--- config.mk ---
export PLATFORM = ihp-sg13g2
export DESIGN_NAME = control_sequencer
export DESIGN_NICKNAME = d
export VERILOG_FILES = /design/src/rtl/control_sequencer.sv
export SDC_FILE = /design/constraint.sdc
export NUM_CORES = 1
export LEC_CHECK = 0
export BUFFER_PORTS_ARGS = -buffer_cell sg13g2_buf_2
export CAP_MARGIN = 20
export CORE_AREA = 35 35 98 101
export CTS_BUF_LIST = sg13g2_buf_16
export CTS_CLUSTER_DIAMETER = 60
export DETAILED_ROUTE_END_ITERATION = 6
export DIE_AREA = 0 0 133 136
export HOLD_SLACK_MARGIN = 0.06
export PLACE_DENSITY = 0.54
export REMOVE_ABC_BUFFERS = 1
export SYNTH_ARGS = -nofsm -noshare
export SYNTH_HDL_FRONTEND = slang
export SYNTH_SLANG_ARGS = --single-unit
--- constraint.sdc ---
create_clock -name clk -period 0.86 [get_ports clk]
set_input_delay 0.086 -clock clk [delete_from_list [all_inputs] [get_ports clk]]
set_output_delay 0.086 -clock clk [all_outputs]
set_load 0.005 [all_outputs]
--- src/rtl/control_sequencer.sv ---
`default_nettype none
// ============================================================================
// Module      : control_sequencer
// Description : Microcoded control unit: T-state counter, opcode/flag decode
//               into the 16-bit control word, flags register and halt latch.
// Revision    : 1.0 - initial release
// ============================================================================
module control_sequencer #(
    parameter int STEPS     = 5,
    parameter bit EARLY_END = 1'b1
) (
    input  logic        clk,
    input  logic        rst_n,
    input  logic        step_en,
    input  logic [3:0]  opcode,
    input  logic        alu_carry,
    input  logic        alu_zero,
    output logic [15:0] ctrl,
    output logic [2:0]  t_step,
    output logic        flag_c,
    output logic        flag_z,
    output logic        halted
);

    localparam logic [2:0]  c_last_step = 3'(STEPS - 1);
    localparam logic [15:0] c_fetch_t0  = 16'h4004;
    localparam logic [15:0] c_fetch_t1  = 16'h1408;
    localparam logic [15:0] c_io_mi     = 16'h4800;
    localparam logic [15:0] c_ro_bi     = 16'h1020;
    localparam logic [15:0] c_io_j      = 16'h0802;
    localparam logic [15:0] c_hlt       = 16'h8000;

    logic [2:0]  r_t_step;
    logic        r_flag_c;
    logic        r_flag_z;
    logic        r_halted;
    logic [15:0] w_word;
    logic [15:0] w_next_word;
    logic [2:0]  w_next_step;

    // Microcode ROM; steps beyond T4 and unlisted opcodes decode to zero.
    function automatic logic [15:0] f_decode(
        input logic [2:0] step,
        input logic [3:0] op,
        input logic       fc,
        input logic       fz
    );
        logic [15:0] word;
        word = 16'h0000;
        case (step)
            3'd0: word = c_fetch_t0;
            3'd1: word = c_fetch_t1;
            3'd2: begin
                case (op)
                    4'b0001, 4'b0010, 4'b0011, 4'b0100: word = c_io_mi;
                    4'b0101: word = 16'h0A00;
                    4'b0110: word = c_io_j;
                    4'b0111: word = fc ? c_io_j : 16'h0000;
                    4'b1000: word = fz ? c_io_j : 16'h0000;
                    4'b1110: word = 16'h0110;
                    4'b1111: word = c_hlt;
                    default: word = 16'h0000;
                endcase
            end
            3'd3: begin
                case (op)
                    4'b0001:          word = 16'h1200;
                    4'b0010, 4'b0011: word = c_ro_bi;
                    4'b0100:          word = 16'h2100;
                    default:          word = 16'h0000;
                endcase
            end
            3'd4: begin
                case (op)
                    4'b0010: word = 16'h0281;
                    4'b0011: word = 16'h02C1;
                    default: word = 16'h0000;
                endcase
            end
            default: word = 16'h0000;
        endcase
        return word;
    endfunction

    always_comb begin
        w_word      = f_decode(r_t_step, opcode, r_flag_c, r_flag_z);
        w_next_word = f_decode(r_t_step + 3'd1, opcode, r_flag_c, r_flag_z);
        w_next_step = r_t_step + 3'd1;
        if (r_t_step == c_last_step) begin
            w_next_step = 3'd0;
        end else if (EARLY_END && (r_t_step >= 3'd1) && (w_next_word == 16'h0000)) begin
            w_next_step = 3'd0;
        end
    end

    always_ff @(posedge clk or negedge rst_n) begin
        if (!rst_n) begin
            r_t_step <= 3'd0;
            r_flag_c <= 1'b0;
            r_flag_z <= 1'b0;
            r_halted <= 1'b0;
        end else if (step_en && !r_halted) begin
            // Halt freezes the step counter where the HLT word was issued.
            if (w_word[15]) begin
                r_halted <= 1'b1;
            end else begin
                r_t_step <= w_next_step;
            end
            if (w_word[0]) begin
                r_flag_c <= alu_carry;
                r_flag_z <= alu_zero;
            end
        end
    end

    // Reset gates the word combinationally so no bus is driven mid-reset.
    assign ctrl   = !rst_n ? 16'h0000 : (r_halted ? c_hlt : w_word);
    assign t_step = r_t_step;
    assign flag_c = r_flag_c;
    assign flag_z = r_flag_z;
    assign halted = r_halted;

endmodule
`default_nettype wire

==> results.cfg, run 1 <==
[clocking]
cts_buffers = 3
clk_pin_slew_worst_paths_ps = 20
cts_root_buffer = buf_16
htreeDepth = 1
clockBufferDepth = 2
cts_sinks = 6
insertion_delay_ps = 120
cts_tree = built

[synthesis]
muxShareOfSynthArea = 0.03160
synthFlopType = dfrbpq_1
synth_compound_area_frac = 0.1327
avgSynthCellArea_sq_um = 13.84
yosysSeqAreaShare = 0.2559
synth.top_cell.area_share = 0.2559
yosys.area.top_type = dfrbpq_1
synthSimpleGateAreaFrac = 0.4186
synth_comb_area_leader = simple AND/OR/NAND/NOR gates
netlist_area_sq_mm = 0.001149
post_synth_num_cell_types = 31
synth-xor-area-share = 0
ys_ff_latch = 6
ys_warn_count = 1
synth_cells = 83
synth.top_cells.by_area = dfrbpq_1, buf_16, o21ai_1, nor4_1, nor2_1

[sta]
setup_viol = 19
tns_ps = -1916
maxSlewViolCount = 0
period_share = 1.244
rsz0062_at_grt = yes
fin_crit_ps = 1070
clock.fmax_ghz = 0.9343
clock_skew_ps = 0.2501
maxSlewHeadroom = 0.9168
drv_fanout = 0
final-hold-violation-count = 0
worst_pin_slew_ps = 208.6
layout_setup_ws_ps = -210.3

[critical_path]
crit_start = halted
critPathKind = flip-flop to output pin
worstPathArrival_ps = 980
cp_max_fo = 4
start_kind = flip-flop
cp.required_ps = 770
end_kind = output pin
rr_startpoint = t_step[2]

[placed_design]
dp.cells = 146
gp_congestion = 0.4739
portBuffers = 30
dpl_cell_area_sq_mm = 0.001568
place_ws_ps = -105.6
hpwl_um = 3218

[final_layout]
drive_gt1_frac = 0.4214
diodes = 0
mostFrequentLayoutCell = buf_1
final_area_sq_mm = 0.001909
synthToLayoutAreaGrowth_pct = 66.19
fillers = 235
final_cell_mix = buf_1, buf_2, o21ai_1, nor2_2, nor4_2
fin_cells = 159
layout.nets = 170

[worst_hold_path]
hold_path_class = input pin to flip-flop
min_from = alu_zero

[drt]
vias_per_cell = 5.208
dr_total_vias = 828
ant_nets = 0
drtIter0Drc = 43
first_pass_iters = 4
drc = 0
finalWirelength_um = 4030
wl_per_cell_um = 25.35

[outcome]
violations = negative setup slack
status = complete, but fails checks

[die]
fp.coreArea_sq_mm = 0.003803
fp.dieH_um = 136
pin_count = 31
start_util = 0.3020
die_area_sq_mm = 0.01809
die_w_um = 133
tapCellCount = 0
num_rows = 16

[power]
peakVddDrop_uv = 4460
cellPowerDensity_mw_per_mm2 = 960.2
power.leakage_nw = 131.8

[global_route]
grt_pass1_wl_um = 5896
overflow = 0
antenna_found_initial = 0
grt_pass1_vias = 845
grtUsageTotal = 0.02989
grt_start_max_net_pins = 9

[run]
cap_violations = 0
==> area by class of cell <==
type                            instances  area (sq um)  area share
Clock buffer                            3         136.1     0.07129
Inverter                                6         36.29     0.01901
Sequential cell                         6         299.4      0.1568
Multi-Input combinational cell         64         743.9      0.3897
Timing Repair Buffer                   80         693.1      0.3631
==> state kept, by name, summed over array words and instances (netlist names) <==
signal  cells
flag_c      1
t_step      3
halted      1
flag_z      1
==> synthesized netlist by cell type, types with 2 or more instances <==
cell      number
nor4_1         5
nand4_1        3
and2_1         4
dfrbpq_1       6
o21ai_1        7
nand2b_1       4
nand3_1        3
nand2_2        2
nor2_2         3
nor2_1         7
buf_16         2
inv_1          6
buf_1          2
nand3b_1       2
a21oi_1        4
a21o_1         3
mux2_1         2
nand2b_2       2
nand2_1        4
==> power by group <==
part | switching (W) | internal (W)
registers | 0.0000398 | 0.000478
logic | 0.000339 | 0.000357
clock network | 0.000112 | 0.000506
==> per-layer routing <==
| metal | vias up | global-route usage | routed length, um |
|---|---|---|---|
| Metal3 | 18 | 0.04006 | 1424 |
| Metal1 | 446 | - | - |
| Metal4 | 0 | 0 | 72 |
| Metal2 | 364 | 0.08494 | 2533 |
| Metal5 | - | 0 | 0 |
==> worst paths after layout <==
path	to	slack [ps]	depth (start not counted)
max reg2reg	t_step[1]	-90	6
min	flag_z	150	3
min reg2reg	flag_z	330	2
min in group asynchronous	t_step[1]	360	2
max	ctrl[9]	-210	6
max in group asynchronous	flag_z	480	2
==> repair_timing <==
| item | CTS | global route |
|---|---|---|
| endpoints found under the setup margin | 17 | 20 |
| gates cloned | 0 | 0 |
| hold buffers | 0 | 0 |
| setup buffers | 6 | 7 |
| pin swaps | 10 | 8 |
| gates resized for setup | 12 | 11 |
==> logic make-up after synthesis <==
group,Yosys count
and+or+nand+nor,47
DFF,6
AOI/OAI and AO/OA,15
buffers and inverters,13
muxes,2
==> critical path: stages, from the launching register on <==
cell and delay (ps):
dfrbpq_1 170, nand2b_2 130, nand2b_1 110, or2_1 150, mux2_1 130, o21ai_1 80
buf_2 100
==> metrics by stage <==
step,utilization,hold WS (ps),total power (W)
3_5_place_dp,0.4122,255.8,0.001141
5_1_grt,0.5019,163.6,0.001930
2_1_floorplan,-,181.6,0.0007797
4_1_cts,0.4723,130.1,0.001801
6_report,0.5019,153.4,0.001833
3_3_place_gp,0.4122,251.8,0.001136
Power figures use the tool's default switching activity.
==> run 2, diff against run 1 <==
--- a/config.mk
+++ b/config.mk
@@ -6,7 +6,7 @@
 export NUM_CORES = 1
 export LEC_CHECK = 0
 export BUFFER_PORTS_ARGS = -buffer_cell sg13g2_buf_2
-export CAP_MARGIN = 20
+export CAP_MARGIN = 0
 export CORE_AREA = 35 35 98 101
 export CTS_BUF_LIST = sg13g2_buf_16
 export CTS_CLUSTER_DIAMETER = 60
@@ -18,3 +18,4 @@
 export SYNTH_ARGS = -nofsm -noshare
 export SYNTH_HDL_FRONTEND = slang
 export SYNTH_SLANG_ARGS = --single-unit
+export TNS_END_PERCENT = 5
==> results.cfg, run 2 (synthesis results as in run 1) <==
[die]
start_util = 0.3020
fp.coreArea_sq_mm = 0.003803
tapCellCount = 0
fp.dieH_um = 136
die_w_um = 133
die_area_sq_mm = 0.01809
pin_count = 31
num_rows = 16

[clocking]
clk_pin_slew_worst_paths_ps = 20
cts_buffers = 3
insertion_delay_ps = 120
cts_root_buffer = buf_16
cts_tree = built
htreeDepth = 1
cts_sinks = 6
cts_hold_buf = 0
clockBufferDepth = 2

[power]
swShare = 0.2602
peakVddDrop_uv = 5166
switching_power_w = 0.0004635
clock_power_share = 0.345
power.leakage_nw = 137.9
internal-power_w = 0.001317
power.total_w = 0.001781
cellPowerDensity_mw_per_mm2 = 1011
p_seq_frac = 0.290
combPwrFrac = 0.365

[sta]
maxSlewViolCount = 0
rsz0062_at_grt = yes
fin_crit_ps = 1089
setup_viol = 16
clock.fmax_ghz = 0.9182
tns_ps = -2122
period_share = 1.266
worst_pin_slew_ps = 228.9
maxSlewHeadroom = 0.9087
final-hold-violation-count = 0
layout_setup_ws_ps = -229.1
clock_skew_ps = 0.3151
drv_fanout = 0

[drt]
finalWirelength_um = 3760
dr_total_vias = 770
vias_per_cell = 5.066
drtIter0Drc = 85
ant_nets = 0
wl_per_cell_um = 24.74
first_pass_iters = 3
drc = 0

[final_layout]
final_cell_mix = buf_1, buf_2, o21ai_1
fin_cells = 152
utilization = 0.4633
fillers = 243
diodes = 0
layout.nets = 163
largest_register_ffs = 3
seqCellArea_sq_um = 299.4
multi_input_area_sq_um = 700.4
drive_gt1_frac = 0.3684
mostFrequentLayoutCell = buf_1
synthToLayoutAreaGrowth_pct = 53.40

[placed_design]
dp.cells = 146
portBuffers = 30
place_ws_ps = -105.6
hpwl_um = 3218
gp_congestion = 0.4739

[global_route]
grt_pass1_vias = 804
grt_start_max_net_pins = 9
grtUsageTotal = 0.02839
overflow = 0
grt_pass1_wl_um = 5572
antenna_found_initial = 0

[critical_path]
cp_max_fo = 4
critPathKind = flip-flop to output pin
r2r_slack_ps = 40
worstPathArrival_ps = 1000
crit_end = ctrl[9]
start_kind = flip-flop
rr_startpoint = halted
slowest_delay_ps = 170
timing.rr.end = t_step[1]
cp.required_ps = 770
crit_start = halted
crit_chain = nand2b_2 -> nand2b_1 -> or2_1 -> mux2_1 -> o21ai_1 -> buf_2
rr_worst_depth = 5
end_kind = output pin
cp_slowest_cell = dfrbpq_1

[worst_hold_path]
hold_path_class = input pin to flip-flop

[outcome]
violations = negative setup slack
status = complete, but fails checks

[run]
cap_violations = 0
## run 2: cell types whose count changed in the layout (fill, tap and decap cells not counted)
cell,previous run,this run
inv_2,2,0
nor2_1,3,6
nor4_2,5,3
a21oi_1,1,3
inv_1,4,6
a21oi_2,3,1
buf_4,3,0
buf_2,32,35
buf_8,2,0
nor2_2,7,4
nor4_1,1,3
buf_1,43,38
## run 2: layout make-up
class / instances / share of cell area
flip-flops and latches: 6 / 0.1699
repair buffers: 73 / 0.3368
inverters: 6 / 0.01854
multi-input cells: 64 / 0.3975
clock buffers: 3 / 0.07724
## run 2: how the worst min path moves through the flow
stage,from,endpoint,depth (start not counted)
after floorplan,rst_n,flag_c,0
after global placement,alu_zero,flag_z,3
after detailed placement,alu_zero,flag_z,3
after CTS,alu_zero,flag_z,3
after global routing,alu_zero,flag_z,3
final,alu_zero,flag_z,3
## run 2: metal layers
layer   track usage  up-vias  wire length, um
Metal1            -      431                -
Metal2      0.07936      333             2407
Metal3      0.03909        6             1328
Metal4            0        0               24
Metal5            0        -                0
## run 2: through the flow
| step | hold WS, ps | area [sq um] |
|---|---|---|
| floorplan | 181.6 | 996.1 |
| global placement | 251.8 | 1568 |
| detailed placement | 255.8 | 1568 |
| CTS | 130.1 | 1751 |
| global route | 158.3 | 1762 |
| finish | 150.8 | 1762 |
## run 2: critical path, delay by kind of cell, from the launching register on
kind	cells	cell delay (ps)
simple gates	3	410
mux	1	130
compound gates	1	80
flops	1	170
buf+inv	1	100
## run 2: power by group through the flow
| stage | clock (W) | sequential (W) | combinational [W] |
|---|---|---|---|
| after floorplan | 0 | 0.000537 | 0.000243 |
| after global routing | 0.000641 | 0.000522 | 0.000715 |
| after global placement | 0 | 0.000504 | 0.000632 |
| final | 0.000615 | 0.000516 | 0.000650 |
| after detailed placement | 0 | 0.000505 | 0.000635 |
| after CTS | 0.000621 | 0.000512 | 0.000649 |
## run 2: timing repair
action / 4_1_cts / 5_1_grt
endpoints found under the setup margin: 17 / 20
setup buffers: 2 / 1
resized for setup: 6 / 1
endpoints found under the hold margin: 0 / 0
pin swaps: 6 / 9
